==> config.mk <==
export PLATFORM = asap7
export DESIGN_NAME = sync_interleave_reader
export DESIGN_NICKNAME = d
export VERILOG_FILES = /design/src/rtl/sync_fifo_pkg.sv /design/src/rtl/sync_skid_buffer.sv /design/src/rtl/sync_interleave_reader.sv
export SDC_FILE = /design/constraint.sdc
export NUM_CORES = 1
export LEC_CHECK = 0
export ABC_AREA = 0
export BUFFER_PORTS_ARGS = -buffer_cell BUFx2_ASAP7_75t_R
export CAP_MARGIN = 20
export CELL_PAD_IN_SITES_DETAIL_PLACEMENT = 0
export CELL_PAD_IN_SITES_GLOBAL_PLACEMENT = 2
export CORE_ASPECT_RATIO = 1.25
export CORE_MARGIN = 0.5
export CORE_UTILIZATION = 35
export CORNER = TC
export DETAILED_ROUTE_END_ITERATION = 10
export PLACE_DENSITY_LB_ADDON = 0.1
export SLEW_MARGIN = 20
export SYNTH_ARGS = -nofsm -noshare
export SYNTH_HDL_FRONTEND = slang
export SYNTH_SLANG_ARGS = --single-unit
==> constraint.sdc <==
# times in ps, capacitances in fF
create_clock -name clk -period 270 [get_ports clk]
set_input_delay 13.5 -clock clk [delete_from_list [all_inputs] [get_ports clk]]
set_output_delay 13.5 -clock clk [all_outputs]
set_load 2 [all_outputs]
==> src/rtl/sync_fifo_pkg.sv <==
// Shared types for the lane-interleave reader.
//   lane_idx_t : lane index register type. It is wide enough for any supported
//                lane count; users slice it down to $clog2(NUM_LANES) bits.
//   count_t    : occupancy of a 2-entry buffer (0..2).
//   lane_next  : round-robin successor of a lane index, wrapping at num_lanes.
package sync_fifo_pkg;

  localparam int LANE_IDX_W = 8;

  typedef logic [LANE_IDX_W-1:0] lane_idx_t;
  typedef logic [1:0]            count_t;

  function automatic lane_idx_t lane_next(input lane_idx_t cur, input int num_lanes);
    if (cur == lane_idx_t'(num_lanes - 1)) begin
      return '0;
    end
    return cur + lane_idx_t'(1);
  endfunction

endpackage

==> src/rtl/sync_skid_buffer.sv <==
// Two-entry output buffer (main slot + skid slot).
// The main slot drives out_data/out_valid directly. The skid slot catches the
// one word that may arrive while the main slot is stalled, which lets in_ready
// be a plain register output with no path from out_ready.
// Ports:
//   clk, rstn            : clock, asynchronous active-low reset
//   clear                : synchronous flush of both slots
//   in_data/in_valid/in_ready    : upstream side
//   out_data/out_valid/out_ready : downstream side
//   count                : number of occupied slots (0..2)
module sync_skid_buffer
  import sync_fifo_pkg::*;
#(
  parameter int DATA_WIDTH = 8
) (
  input  logic                  clk,
  input  logic                  rstn,
  input  logic                  clear,
  input  logic [DATA_WIDTH-1:0] in_data,
  input  logic                  in_valid,
  output logic                  in_ready,
  output logic [DATA_WIDTH-1:0] out_data,
  output logic                  out_valid,
  input  logic                  out_ready,
  output count_t                count
);

  logic                  main_valid;
  logic                  skid_valid;
  logic [DATA_WIDTH-1:0] main_data;
  logic [DATA_WIDTH-1:0] skid_data;
  logic                  accept;
  logic                  pop;

  // Ready depends only on the skid slot: while it is empty there is always
  // room for one more word, whatever the downstream does this cycle.
  assign in_ready = !skid_valid;
  assign accept   = in_valid && in_ready;
  assign pop      = main_valid && out_ready;

  always_ff @(posedge clk or negedge rstn) begin
    if (!rstn) begin
      main_valid <= 1'b0;
      skid_valid <= 1'b0;
      main_data  <= '0;
      skid_data  <= '0;
    end else if (clear) begin
      main_valid <= 1'b0;
      skid_valid <= 1'b0;
    end else if (!main_valid || pop) begin
      // Main slot frees up this edge: the older skid word goes first.
      if (skid_valid) begin
        main_data  <= skid_data;
        main_valid <= 1'b1;
        skid_valid <= 1'b0;
      end else begin
        main_valid <= accept;
        if (accept) begin
          main_data <= in_data;
        end
      end
    end else if (accept) begin
      skid_data  <= in_data;
      skid_valid <= 1'b1;
    end
  end

  assign out_data  = main_data;
  assign out_valid = main_valid;
  assign count     = {1'b0, main_valid} + {1'b0, skid_valid};

endmodule

==> src/rtl/sync_interleave_reader.sv <==
// Reassembles a stream that was striped round-robin over NUM_LANES lane FIFOs,
// starting at lane 0, into a single in-order stream.
// Ports:
//   clk, rstn                        : clock, asynchronous active-low reset
//   lane_data/lane_valid/lane_ready  : per-lane FIFO read ports
//   out_data/out_valid/out_ready     : merged output stream
//   clear                            : synchronous flush (buffer and lane pointer)
//   lane_sel                         : lane expected next
//   count                            : words held in the output buffer
//
// Handshakes: a word moves across an interface on a rising edge where its valid
// and ready are both high; a producer holds valid and data stable until that
// edge, and ready never depends combinationally on the valid it is paired with.
// Here lane_ready comes from registered state (plus clear and reset), never
// from out_ready.
module sync_interleave_reader
  import sync_fifo_pkg::*;
#(
  parameter  int DATA_WIDTH   = 8,
  parameter  int NUM_LANES    = 2,
  localparam int LB_NUM_LANES = $clog2(NUM_LANES)
) (
  input  logic                                 clk,
  input  logic                                 rstn,
  input  logic [NUM_LANES-1:0][DATA_WIDTH-1:0] lane_data,
  input  logic [NUM_LANES-1:0]                 lane_valid,
  output logic [NUM_LANES-1:0]                 lane_ready,
  output logic [DATA_WIDTH-1:0]                out_data,
  output logic                                 out_valid,
  input  logic                                 out_ready,
  input  logic                                 clear,
  output logic [LB_NUM_LANES-1:0]              lane_sel,
  output count_t                               count
);

  lane_idx_t             sel_q;
  logic                  sel_valid;
  logic [DATA_WIDTH-1:0] sel_data;
  logic                  buf_in_ready;
  logic                  lane_accept;

  // Only the selected lane is looked at; other lanes wait even if valid, so a
  // late lane stalls the merge instead of letting words overtake it.
  always_comb begin
    sel_valid  = 1'b0;
    sel_data   = '0;
    lane_ready = '0;
    for (int i = 0; i < NUM_LANES; i++) begin
      if (lane_idx_t'(i) == sel_q) begin
        sel_valid     = lane_valid[i];
        sel_data      = lane_data[i];
        // rstn gating keeps ready low while reset is asserted.
        lane_ready[i] = rstn && buf_in_ready && !clear;
      end
    end
  end

  assign lane_accept = sel_valid && buf_in_ready && !clear;

  always_ff @(posedge clk or negedge rstn) begin
    if (!rstn) begin
      sel_q <= '0;
    end else if (clear) begin
      sel_q <= '0;
    end else if (lane_accept) begin
      sel_q <= lane_next(sel_q, NUM_LANES);
    end
  end

  assign lane_sel = sel_q[LB_NUM_LANES-1:0];

  sync_skid_buffer #(
    .DATA_WIDTH(DATA_WIDTH)
  ) u_buf (
    .clk      (clk),
    .rstn     (rstn),
    .clear    (clear),
    .in_data  (sel_data),
    .in_valid (sel_valid && !clear),
    .in_ready (buf_in_ready),
    .out_data (out_data),
    .out_valid(out_valid),
    .out_ready(out_ready),
    .count    (count)
  );

endmodule

==> Yosys cells after proc, flatten, opt, wreduce, memory -nomap -nowiden <==
Cells that the tools add are included.
{ "word_totals": {"input_bits": 22, "reg_bits": 26, "out_inout_bits": 14, "elab_cells": 50} }
{ "op_classes": {"addsub": 2, "n_mux": 21, "reduce_logical": 18, "bitwise": 2, "eq_ne": 2} }
{ "op_table": {"columns": ["operator", "n"], "rows": [
  ["8-bit 2-to-1 mux", 8],
  ["1-bit 2-to-1 mux", 13],
  ["8-bit by 1-bit adder with 8-bit output (second input constant)", 1],
  ["1-bit by 8-bit equality test with 1-bit output (first input constant)", 1],
  ["8-bit by 1-bit equality test with 1-bit output (second input constant)", 1],
  ["8-bit logical NOT", 1],
  ["1-bit logical AND", 7],
  ["3-bit AND reduction", 2],
  ["2-bit nonzero test", 3],
  ["1-bit logical NOT", 3],
  ["3-bit nonzero test", 1],
  ["1-bit by 1-bit adder with 2-bit output", 1],
  ["1-bit NOT", 2],
  ["1-bit logical OR", 1]
]} }

==> Longest topological paths before layout <==
Gate-level depths: netlist of the first run.
{ "depth": {"depth_word": 10, "depth_mapped": 6, "ltp_nobuf": 5} }

==> By module <==
A second synthesis of the first run with hierarchy kept.
{ "hier_totals": {"hier_cells": 137, "hier_area_um2": 20.266} }
{ "by_module_without_submodules": {"columns": ["mod", "instances", "seq_area_each_um2", "cells_per_inst", "area_per_inst_um2"], "rows": [
  ["sync_skid_buffer", 1, 6.823, 94, 13.705],
  ["sync_interleave_reader", 1, 3.033, 43, 6.561]
]} }

==> Worst setup path after synthesis of the first run <==
OpenSTA, ideal clock, no wires.
{ "synth_path": {"kind": "register to register", "startpoint": "register u_buf.main_valid, in the netlist u_buf.out_valid", "endpoint": "register u_buf.main_data[6], in the netlist u_buf.out_data[6]", "n_path_buf": 1, "path_stages_with_launch": 7, "arrival_time_ps": 239.3, "setup_time_ps": 18.8, "path_slack_ps": 11.9, "cell_sequence": "DFFASRHQNx1 -> NOR2x1 -> OR3x1 -> OA31x2 -> BUFx3 -> NAND2x1 -> OA21x2"} }
{ "synth_between": {"elab_chain_cells": 3, "word_cells_on_any_way": 4} }
{ "synth_lines": {"columns": ["item", "line", "source"], "rows": [
  ["from (decl)", "sync_skid_buffer.sv:28", "logic main_valid;"],
  ["from (signal assigned)", "sync_skid_buffer.sv:57", "main_valid <= accept;"],
  ["1-bit logical NOT / 1-bit logical AND (equally long branches)", "sync_skid_buffer.sv:50, sync_skid_buffer.sv:39", null],
  ["1-bit logical OR (*)", "sync_skid_buffer.sv:50", "end else if (!main_valid || pop) begin"],
  ["3-bit AND reduction (no line) (*)", null, null],
  ["to (signal assigned)", "sync_skid_buffer.sv:53", "main_data <= skid_data;"],
  ["to (signal assigned)", "sync_skid_buffer.sv:59", "main_data <= in_data;"],
  ["to (decl)", "sync_skid_buffer.sv:30", "logic [DATA_WIDTH-1:0] main_data;"]
]} }
Mark *: on every way between the ends. The rest lies on a longest branch, timed or not.
A chain may end at the register's enable or synchronous reset.

==> Worst setup path after layout of the first run <==
{ "layout_path": {"startpoint": "register sel_q[3]", "endpoint": "output lane_ready[1]"} }
{ "layout_between": {"elab_chain_cells": 2} }
{ "layout_lines": {"columns": ["item", "line", "source"], "rows": [
  ["from (decl)", "sync_interleave_reader.sv:36", "lane_idx_t sel_q;"],
  ["from (signal assigned)", "sync_interleave_reader.sv:66", "sel_q <= lane_next(sel_q, NUM_LANES);"],
  ["1-bit by 8-bit equality test with 1-bit output", "sync_interleave_reader.sv:49", "if (lane_idx_t'(i) == sel_q) begin"],
  ["1-bit 2-to-1 mux", "sync_interleave_reader.sv:49", null],
  ["to (decl)", "sync_interleave_reader.sv:27", "output logic [NUM_LANES-1:0] lane_ready,"]
]} }
No other way between the ends.

==> impl.org, run 1 <==
** Synthesis
- Most instantiated flip-flop cell in the synthesis netlist :: DFFASRHQNx1
- Cell types occupying the most area after synthesis :: DFFASRHQNx1 47%, NOR2x1 10%, AO21x1 9.6%, AND2x2 7.5%, OA21x2 4.4%
- By count the netlist is led by 26 x DFFASRHQNx1, 25 x NOR2x1, 23 x AO21x1.
- Library cell with the highest instance count after synthesis :: DFFASRHQNx1
- Netlist area before placement :: 21.0 um^2
- Distinct cell type count of the synthesized netlist :: 25
- Warnings from Yosys :: 1
- Register area share after synthesis :: 46.9%
- Synthesized instance count :: 150
- After synthesis, the mean cell area works out to 0.140 um^2.
- Of the post-synthesis cell area, the dominant cell type holds 46.9%.
- Post-synthesis cell type with the largest combined area :: DFFASRHQNx1
- The synthesized design contains 26 register bits.
- Async SR Flop Fraction :: 100%

** Detailed routing
- In this run, the number of DRC markers left after iteration 0 of detailed routing was 30.
- The first detailed-routing pass took 2 iterations.
- ANT nets after route :: 0
- After detailed routing, the number of vias per cell comes to 5.25.
- The final route contains 1,522 vias.
- Average wire per cell in the routed design :: 1.35 um
- After detailed routing, the total wire length is 392 um.
- In the routed design, unresolved DRC markers number 0.

** Floorplan
- The core region is 57.4 um^2.
- Overall die area :: 76.6 um^2
- The die is 7.93 um wide.
- Vert. Die Dim :: 9.66 um
- Row generation in the floorplan step produced 31 rows.
- IO Count :: 36
- Starting Density :: 36.6%

** Timing
- FMAX :: 3840 MHz
- At the pin with the least slew margin, the transition time is 74.8 ps.
- Worst clock skew :: 5.07 ps
- The worst pin sits at a relative slew slack of 76.6%.
- Across all setup checks in the final design, the least slack found is 9.44 ps.
- The worst path in the final design needs a cycle of 261 ps, including I/O delays and setup.
- Final hold slack :: 8.17 ps
- Number of pins with negative max-slew slack in the final report :: 0
- Post-route clock period utilization :: 96.5%
- Number of failing setup endpoints in the final timing report :: 0
- For the final routed database, the setup TNS stands at 0 ps.
- Final-report hold violation count :: 0
- Unrepaired setup endpoints after global routing :: no

** Global route
- Vias in the first global route :: 1,447
- Remaining Overflow, GRT :: 0
- The first global-routing pass estimated 645 um of wire.
- Entering global routing, the biggest net connects 25 pins.
- Total global routing track utilization :: 6.90%

** Clocking
- The later pin in the worst-skew pair is clocked with a latency of 52 ps.
- Clk root buf :: BUFx2
- The clock passes through at most 2 buffers.
- TritonCTS built the clock tree.
- Clock Pin Slew Worst Setup and Hold Paths :: 46 ps
- H-tree depth :: 1
- Number of buffers created by CTS :: 3
- Clock tree synthesis found a total of 26 sinks.

** Setup path
- By startpoint and endpoint, the worst setup path is classified as reg -> out.
- Type of origin of the critical path :: flip-flop
- At the worst endpoint, the arrival time is 247 ps.
- The worst setup path is captured at an output port.
- STA puts the critical path data required time at 257 ps.
- Critical path peak fanout :: 8

** Placed design
- Port buffering added 35 buffers.
- Timing analysis after detailed placement gives a worst setup slack of 16.9 ps.
- The placed instances occupy a cell area of 26.2 um^2.
- The congestion estimate from routability-driven global placement came to 0.487.
- Once detailed placement completed, the half-perimeter wirelength came to 295 um.

** Layout
- The repair_antennas step left the layout with diodes totalling 0.
- Post-layout instance area :: 28.4 um^2
- Layout overhead on the synthesized area :: 35.2%
- The final layout contains 251 nets.
- Counting the fill cells in the layout gives 323.
- The post-route netlist has 44.7% of its cells at a drive strength greater than 1.

** Power
- The worst-case IR drop observed on VDD is 2790 uV.
- Power spread over the standard cell area amounts to 16,200 nW/um^2.
- Leakage power total :: 19.6 nW

** Run
- Across the run, the number of max-cap violations was 0.

** Hold path
- HP Class :: in -> reg

** Run status
- Result of the run :: completed
-- timing repair --
item / 4_1_cts / 5_1_grt
hold buffers: 7 / 0
pin swaps: 0 / 3
setup buffers: 5 / 5
hold endpoints to repair: 32 / 0
resized for setup: 0 / 7
setup endpoints to repair: 2 / 2
-- metrics by stage --
| step | cells | util [%] | power (mW) |
|---|---|---|---|
| floorplan | 175 | - | 0.361 |
| global route | 290 | 49.5 | 0.479 |
| global placement | 269 | 45.7 | 0.409 |
| detailed placement | 269 | 45.7 | 0.411 |
| finish | 290 | 49.5 | 0.461 |
| CTS | 285 | 47.9 | 0.460 |
-- area by class of cell --
cell class	instances	area, um^2	area share [%]
flip-flops and latches	26	9.86	34.7
inverters	12	0.539	1.90
clock buffers	3	0.219	0.770
multi-input cells	102	10.2	35.9
tie cells	26	1.14	4.00
clock inverters	1	0.0729	0.257
well taps	62	1.81	6.37
repair buffers	58	4.58	16.1
-- per-layer routing --
metal	wire length, um	global-route usage [%]	up-vias
M6	0	0	0
M3	200	14.1	84
M5	15	2.16	0
M1	-	-	610
M7	0	0	-
M4	30	2.06	21
M2	146	15.3	807
-- cells in the final DEF, fill, tap and decap left out, types with 3 or more instances in the layout --
master,synthesis,final
AND5x2,1,3
INVx1,12,11
DFFASRHQNx1,26,26
BUFx3,1,16
OA21x2,9,9
TIEHIx1,1,26
NOR2x1,25,25
BUFx2,7,43
AO21x1,23,23
NAND2x1,9,9
AND2x2,18,18
-- critical path, cell delays in order, from the launching register on --
cell and delay [ps]:
DFFASRHQNx1 68, AND4x2 41, AND2x4 26, AND5x2 38, BUFx3 20
-- sequential cells by signal (all words and copies together), names as in the netlist --
| name | flops |
|---|---|
| sel_q | 8 |
| u_buf.out_data | 8 |
| u_buf.out_valid | 1 |
| u_buf.skid_data | 8 |
| u_buf.skid_valid | 1 |
-- power breakdown --
part / internal (mW) / switching [mW] / total [mW] / leakage (nW)
clock network: 0.0132 / 0.0359 / 0.0491 / 0.281
logic: 0.129 / 0.0972 / 0.227 / 15.0
registers: 0.153 / 0.0321 / 0.185 / 4.36
total: 0.295 / 0.165 / 0.461 / 19.6
-- cells by family after synthesis --
| family | count (synthesis) | synth area share, % |
|---|---|---|
| xor+xnor | 2 | 1.53 |
| other cells | 1 | 0.208 |
| compound gates | 37 | 17.1 |
| buf+inv | 21 | 6.04 |
| flops | 26 | 46.9 |
| simple gates | 63 | 28.2 |
-- path summary, 6_finish.rpt --
path | start | end | slack, ps | cells after the start
hold / removal | clear | sel_q[2]$_DFFE_PN0P_ | 8 | 4
setup reg to reg | sel_q[3]$_DFFE_PN0P_ | u_buf.skid_data[2]$_DFFE_PN0P_ | 15 | 4
max in group asynchronous | rstn | sel_q[1]$_DFFE_PN0P_ | 210 | 5
hold reg to reg | sel_q[7]$_DFFE_PN0P_ | sel_q[7]$_DFFE_PN0P_ | 56 | 1
min in group asynchronous | rstn | u_buf.out_valid$_DFFE_PN0P_ | 16 | 5
setup / recovery | sel_q[3]$_DFFE_PN0P_ | lane_ready[1] | 9 | 4
No activity file was read; power rests on OpenSTA's default activity.
==> run 2: changes to the inputs <==
--- a/config.mk
+++ b/config.mk
@@ -8,14 +8,12 @@
 export ABC_AREA = 0
 export BUFFER_PORTS_ARGS = -buffer_cell BUFx2_ASAP7_75t_R
 export CAP_MARGIN = 20
-export CELL_PAD_IN_SITES_DETAIL_PLACEMENT = 0
-export CELL_PAD_IN_SITES_GLOBAL_PLACEMENT = 2
 export CORE_ASPECT_RATIO = 1.25
 export CORE_MARGIN = 0.5
-export CORE_UTILIZATION = 35
+export CORE_UTILIZATION = 54
 export CORNER = TC
 export DETAILED_ROUTE_END_ITERATION = 10
-export PLACE_DENSITY_LB_ADDON = 0.1
+export PLACE_DENSITY = 0.8
 export SLEW_MARGIN = 20
 export SYNTH_ARGS = -nofsm -noshare
 export SYNTH_HDL_FRONTEND = slang
==> impl.org, run 2 (synthesized netlist as in run 1, its figures left out) <==
** Run status
- Result of the run :: completed

** Timing
- Number of failing setup endpoints in the final timing report :: 0
- Final critical-path setup slack :: 10.6 ps
- The final number of max-transition violations came to 0.
- Counting I/O delays and the setup requirement, the final critical path takes 259 ps.
- Unrepaired setup endpoints after global routing :: no
- Measured against its own limit, the worst slew margin works out to 75.2%.
- Actual transition at the worst max-transition pin :: 79.4 ps
- Static timing analysis puts the maximum clock frequency at 3850 MHz.
- Final-report hold violation count :: 0
- Of the available clock period, the critical path in the final layout requires 96.1%.
- In the final timing run, aggregate negative setup slack is 0 ps.
- Worst clock skew :: 4.50 ps

** Global route
- Maximum number of pins on one net before global-route repair :: 27
- For this run the aggregate overflow at the end of global routing stands at 0.
- For this run, the total global-route usage over all layers was measured as 8.73%.
- Vias in the first global route :: 1,378
- Wire length of the first global-routing pass :: 575 um

** Setup path
- The critical path is of the reg -> out type.
- For the worst setup path, the data required time is 257 ps.
- Buffers & Inverters on Critical Path :: 1
- Critical path peak fanout :: 5
- The worst setup path is captured at an output port.
- In this design, the largest share of critical-path delay is due to simple AND/OR/NAND/NOR gates.
- Slowest-stage cell, CP :: DFFASRHQNx1
- Critical path, cell by cell :: AND4x2 > AND2x4 > AND5x1 > BUFx2
- Data arrival at the endpoint of the critical path :: 246 ps
- Type of origin of the critical path :: flip-flop
- CP max stage delay :: 67 ps

** Layout
- Count of antenna diodes in the layout :: 0
- The library cells used most frequently in the layout, excluding fill and tap cells, are 43 x BUFx2, 26 x DFFASRHQNx1, 26 x TIEHIx1.
- Ratio of cells with drive above 1 in the final layout :: 41.6%
- Final-layout fill cell count :: 198
- Total number of nets in the final design :: 245
- Relative to the synthesized area, the layout overhead comes to 28.5%.
- The library cell used most frequently in the layout, excluding fill and tap cells, is BUFx2.

** Power
- Leakage power total :: 18.2 nW
- For this design the ratio of total power to cell area is 16,600 nW/um^2.
- The worst-case IR drop observed on VDD is 9510 uV.

** Detailed routing
- Wires add up to 351 um.
- Average wire per cell in the routed design :: 1.30 um
- Ratio of routed vias to standard cells :: 5.45
- Via total after detailed routing :: 1,477
- For this block, the initial DRC count from the detailed router was 30.
- The count of nets left with antenna violations once routing finished came out at 0.
- Total DRC errors in the routed layout :: 0
- Drt first pass iters :: 2

** Hold path
- HP Class :: in -> reg

** Clocking
- Clock Pin Slew Worst Setup and Hold Paths :: 39 ps
- The number of clock buffers added by TritonCTS is 3.
- The clock reaches the later pin of the worst-skew pair after 49 ps.
- Maximum root-to-sink buffer count :: 2
- TritonCTS built the clock tree.
- H-tree depth :: 1
- PostCTS Resize Cnt :: 0
- The root buffer cell chosen for the clock tree is BUFx2.
- Clock tree sinks :: 26

** Run
- The tool flagged a number of max-cap violations equal to 0.

** Floorplan
- The floorplan has 25 rows.
- For this configuration, the core starts out at a cell density of 56.5%.
- The die is 7.97 um tall.
- Core region area :: 37.2 um^2
- Pin placement for this block handled 36 I/O pins.
- Overall die area :: 52.5 um^2
- Die width :: 6.58 um

** Placed design
- Routability-driven placement finished with a final weighted congestion of 0.517.
- Placement-stage worst setup slack :: 16.7 ps
- Port-buffer cells :: 35
- Detailed placement ended at an HPWL of 270 um.
## run 2: cell count changes in the layout (fill, tap and decap cells not counted), sizes merged
cell / before / now
INV: 13 / 12
BUF: 61 / 55
## run 2: metrics by stage
| stage | cells | cell area [um^2] | utilization [%] | power, mW | hold slack (ps) |
|---|---|---|---|---|---|
| detailed placement | 256 | 25.8 | 69.4 | 0.408 | 38.8 |
| global placement | 256 | 25.8 | 69.4 | 0.404 | 38.3 |
| CTS | 263 | 26.3 | 70.8 | 0.449 | 0.251 |
| finish | 271 | 27.0 | 72.6 | 0.447 | 11.5 |
| global route | 271 | 27.0 | 72.6 | 0.465 | 9.21 |
| floorplan | 175 | 22.1 | - | 0.361 | -7.66 |
## run 2: per-layer routing
metal	vias up	global-route usage, %	part of all wire, %	wire (um)
M2	785	19.5	36	126
M3	89	18.2	52	183
M1	597	-	-	-
M6	0	0	0	0
M5	0	2.21	1.1	4
M4	6	2.45	10	36
M7	-	0	0	0
## run 2: worst paths after layout
check | start | to | slack [ps] | cells after the start
min in group asynchronous | rstn | u_buf.skid_valid$_DFFE_PN0P_ | 12 | 4
min | clear | sel_q[2]$_DFFE_PN0P_ | 12 | 4
max reg2reg | u_buf.out_valid$_DFFE_PN0P_ | u_buf.out_data[6]$_DFFE_PN0P_ | 17 | 5
min reg2reg | sel_q[7]$_DFFE_PN0P_ | sel_q[7]$_DFFE_PN0P_ | 57 | 1
max | sel_q[5]$_DFFE_PN0P_ | lane_ready[1] | 11 | 4
max in group asynchronous | rstn | sel_q[7]$_DFFE_PN0P_ | 226 | 4
## run 2: layout make-up
type / count / area, um^2 / area share [%]
well taps: 50 / 1.46 / 5.40
tie cells: 26 / 1.14 / 4.21
clock buffers: 3 / 0.219 / 0.810
flip-flops and latches: 26 / 9.86 / 36.5
inverters: 12 / 0.525 / 1.94
repair buffers: 52 / 3.97 / 14.7
multi-input cells: 102 / 9.84 / 36.4
## run 2: worst reg2reg max path, stage delays in order, from the launching register on
cell and delay [ps]:
DFFASRHQNx1 70, NOR2x1 31, OR3x1 35, OA31x2 52
NAND2x1 27, OA21x2 24
## run 2: where the power goes
group / switching, mW / total, mW / internal (mW) / leakage (nW)
logic: 0.0965 / 0.221 / 0.125 / 13.6
registers: 0.0310 / 0.184 / 0.153 / 4.36
clock network: 0.0306 / 0.0423 / 0.0117 / 0.205
total: 0.158 / 0.447 / 0.289 / 18.2
## run 2: repair_timing
| action | CTS | global route |
|---|---|---|
| setup buffers | 0 | 7 |
| setup endpoints to repair | 0 | 2 |
| endpoints found under the hold margin | 30 | 1 |
| hold buffers | 4 | 1 |
==> run 3: changes to the inputs <==
--- a/config.mk
+++ b/config.mk
@@ -10,10 +10,10 @@
 export CAP_MARGIN = 20
 export CORE_ASPECT_RATIO = 1.25
 export CORE_MARGIN = 0.5
-export CORE_UTILIZATION = 54
+export CORE_UTILIZATION = 59
 export CORNER = TC
 export DETAILED_ROUTE_END_ITERATION = 10
-export PLACE_DENSITY = 0.8
+export PLACE_DENSITY = 0.86
 export SLEW_MARGIN = 20
 export SYNTH_ARGS = -nofsm -noshare
 export SYNTH_HDL_FRONTEND = slang
==> constraint.sdc (replaced) <==
# times in ps, capacitances in fF
create_clock -name clk -period 300 [get_ports clk]
set_input_delay 15 -clock clk [delete_from_list [all_inputs] [get_ports clk]]
set_output_delay 15 -clock clk [all_outputs]
set_load 2 [all_outputs]
==> impl.org, run 3 (synthesized netlist as in run 1, its figures left out) <==
** Run status
- Result of the run :: completed

** Timing
- In this run the tightest slew margin relative to its limit is 75.4%.
- Adding up every negative setup slack in the final design gives 0 ps.
- The final critical path takes up 90.5% of the cycle.
- The final number of max-transition violations came to 0.
- Timing would allow up to 3680 MHz.
- The clock arrives with 4.55 ps of skew.
- Number of failing setup endpoints in the final timing report :: 0
- Final critical-path setup slack :: 28.5 ps
- Unrepaired setup endpoints after global routing :: no
- At the pin with the least slew margin, the transition time is 78.6 ps.
- Final-report hold violation count :: 0
- Post-layout minimum cycle time :: 272 ps

** Power
- Of the total power, the clock network draws 9.5%.
- Of the total power, the share spent switching nets is 35.4%.
- The share of total power dissipated in combinational logic is 48.8%.
- Portion of total power attributed to sequential cells :: 41.7%
- The design draws 401 uW.
- Switching power summed over all nets :: 142 uW
- For this design the static power due to leakage is 16.5 nW.
- IR analysis of the VDD net gives a maximum drop of 8370 uV.
- Dividing total power by cell area gives a power density of 15,300 nW/um^2.
- Pint :: 259 uW

** Run
- Max capacitance violation total :: 0

** Setup path
- In this design, the largest share of critical-path delay is due to simple AND/OR/NAND/NOR gates.
- The worst setup path is of the reg -> out kind.
- Crit path required time :: 285 ps
- Walking the worst path, the cells encountered are AND4x2 > AND2x4 > AND5x1 > BUFx2.
- In this design, the stage delay of the slowest critical-path cell is 70 ps.
- Together, buffers and inverters on the worst path number 1.
- Data on the critical path arrives at its endpoint at 257 ps.
- For flop-to-flop paths, the worst setup slack is 29 ps.
- Slowest-stage cell, CP :: DFFASRHQNx1
- The worst register-to-register path ends at u_buf.out_data[6]$_DFFE_PN0P_.
- Critical Path Sink Type :: output port
- In this run the critical register-to-register path is launched from u_buf.out_valid$_DFFE_PN0P_.
- The number of cells on the worst reg-to-reg path is 5.
- STA classifies the critical path startpoint as a flip-flop.
- Critical path peak fanout :: 12

** Clocking
- Once the clock tree was built, the resizer swapped 0 gates to a different size.
- The tree is rooted in a BUFx2.
- Clock tree sinks :: 26
- Maximum root-to-sink buffer count :: 2
- Clock Pin Slew Worst Setup and Hold Paths :: 40 ps
- TritonCTS built the clock tree.
- For the worst-skew pair, the clock arrives at the later sink with an insertion delay of 49 ps.
- H-tree depth :: 1
- Counting the buffers created by CTS gives 3.

** Floorplan
- The floorplan step set the die width to 6.34 um.
- The floorplan has 24 rows.
- Starting Density :: 61.3%
- Core region area :: 34.3 um^2
- Vert. Die Dim :: 7.67 um
- The die covers 48.6 um^2.
- IO Count :: 36

** Placed design
- Port-buffer cells :: 35
- Placed wire-length estimate :: 261 um
- Placement-stage worst setup slack :: 41.9 ps
- Routability-driven placement finished with a final weighted congestion of 0.544.
- After detailed placement, the total cell area comes to 25.7 um^2.

** Global route
- Vias in the first global route :: 1,443
- Global routing finished with a remaining overflow of 0.
- Maximum number of pins on one net before global-route repair :: 27
- Total global routing track utilization :: 9.28%
- The first global-routing pass estimated 589 um of wire.

** Hold path
- Worst hold endpoint :: u_buf.out_valid$_DFFE_PN0P_
- In this run the worst hold path is classified as in -> reg.
- The worst hold path passes through 3 cells.
- The startpoint identified for the worst hold timing path is out_ready.

** Detailed routing
- Ratio of routed vias to standard cells :: 5.65
- Initial drt markers :: 9
- The pre-antenna-repair detailed-routing pass consisted of 3 iterations.
- Average wire per cell in the routed design :: 1.29 um
- Total DRC errors in the routed layout :: 0
- The detail route stage leaves a number of antenna-violating nets equal to 0.
- Across all layers, the routed design uses 1,468 vias.
- Aggregate routed wire length :: 335 um

** Layout
- The library cell used most frequently in the layout, excluding fill and tap cells, is BUFx2.
- Layout overhead on the synthesized area :: 24.6%
- Cells with a size suffix above 1 make up 39.2% of the layout.
- Count of antenna diodes in the layout :: 0
- Leaving out fill and tap cells, the most frequent cells in the layout are 42 x BUFx2, 26 x DFFASRHQNx1, 26 x TIEHIx1.
- The finished cells cover 26.2 um^2.
- Total number of nets in the final design :: 236
run 3: stage by stage:
stage          hold WS, ps  util (%)  instances
5_1_grt              0.823      76.3        260
2_1_floorplan        -6.16         -        175
4_1_cts              0.634      76.3        260
6_report              2.68      76.3        260
3_5_place_dp          40.3      74.8        253
3_3_place_gp          39.8      74.8        253
run 3: timing repair:
item	4_1_cts	5_1_grt
hold buffers	4	0
endpoints found under the setup margin	0	0
hold endpoints to repair	30	0
setup buffers	0	0
run 3: worst max path at each step:
stage | from | endpoint | slack (ps) | cells after the start
finish | sel_q[5]$_DFFE_PN0P_ | lane_ready[1] | 28 | 4
global route | sel_q[5]$_DFFE_PN0P_ | lane_ready[1] | 20 | 4
CTS | sel_q[5]$_DFFE_PN0P_ | lane_ready[1] | 27 | 4
detailed placement | u_buf.out_valid$_DFFE_PN0P_ | u_buf.out_data[6]$_DFFE_PN0P_ | 42 | 5
global placement | u_buf.out_valid$_DFFE_PN0P_ | u_buf.out_data[6]$_DFFE_PN0P_ | 42 | 5
floorplan | u_buf.out_valid$_DFFE_PN0P_ | u_buf.out_data[6]$_DFFE_PN0P_ | 42 | 6
run 3: layer usage:
| metal | global-route usage [%] | wire length (um) |
|---|---|---|
| M7 | 0 | 0 |
| M6 | 0 | 0 |
| M5 | 2.57 | 6 |
| M4 | 3.06 | 32 |
| M3 | 19.4 | 171 |
| M2 | 20.1 | 124 |
run 3: final cells by class:
class                   instances  area, um^2
flip-flops and latches         26        9.86
inverters                      12       0.525
repair buffers                 43        3.19
multi-input cells             102        9.84
well taps                      48        1.40
fillers                       199        8.12
tie cells                      26        1.14
clock buffers                   3       0.219
run 3: worst register-to-register path: stages (launching register included):
cell         delay (ps)
DFFASRHQNx1          81
NOR2x1               38
OR3x1                35
OA31x2               52
NAND2x1              26
OA21x2               24
run 3: power by group through the flow:
stage	Clock, mW	Sequential [mW]	Combinational, mW
3_5_place_dp	0	0.171	0.195
4_1_cts	0.0391	0.167	0.197
3_3_place_gp	0	0.170	0.193
5_1_grt	0.0412	0.169	0.205
2_1_floorplan	0	0.166	0.159
6_report	0.0381	0.167	0.196
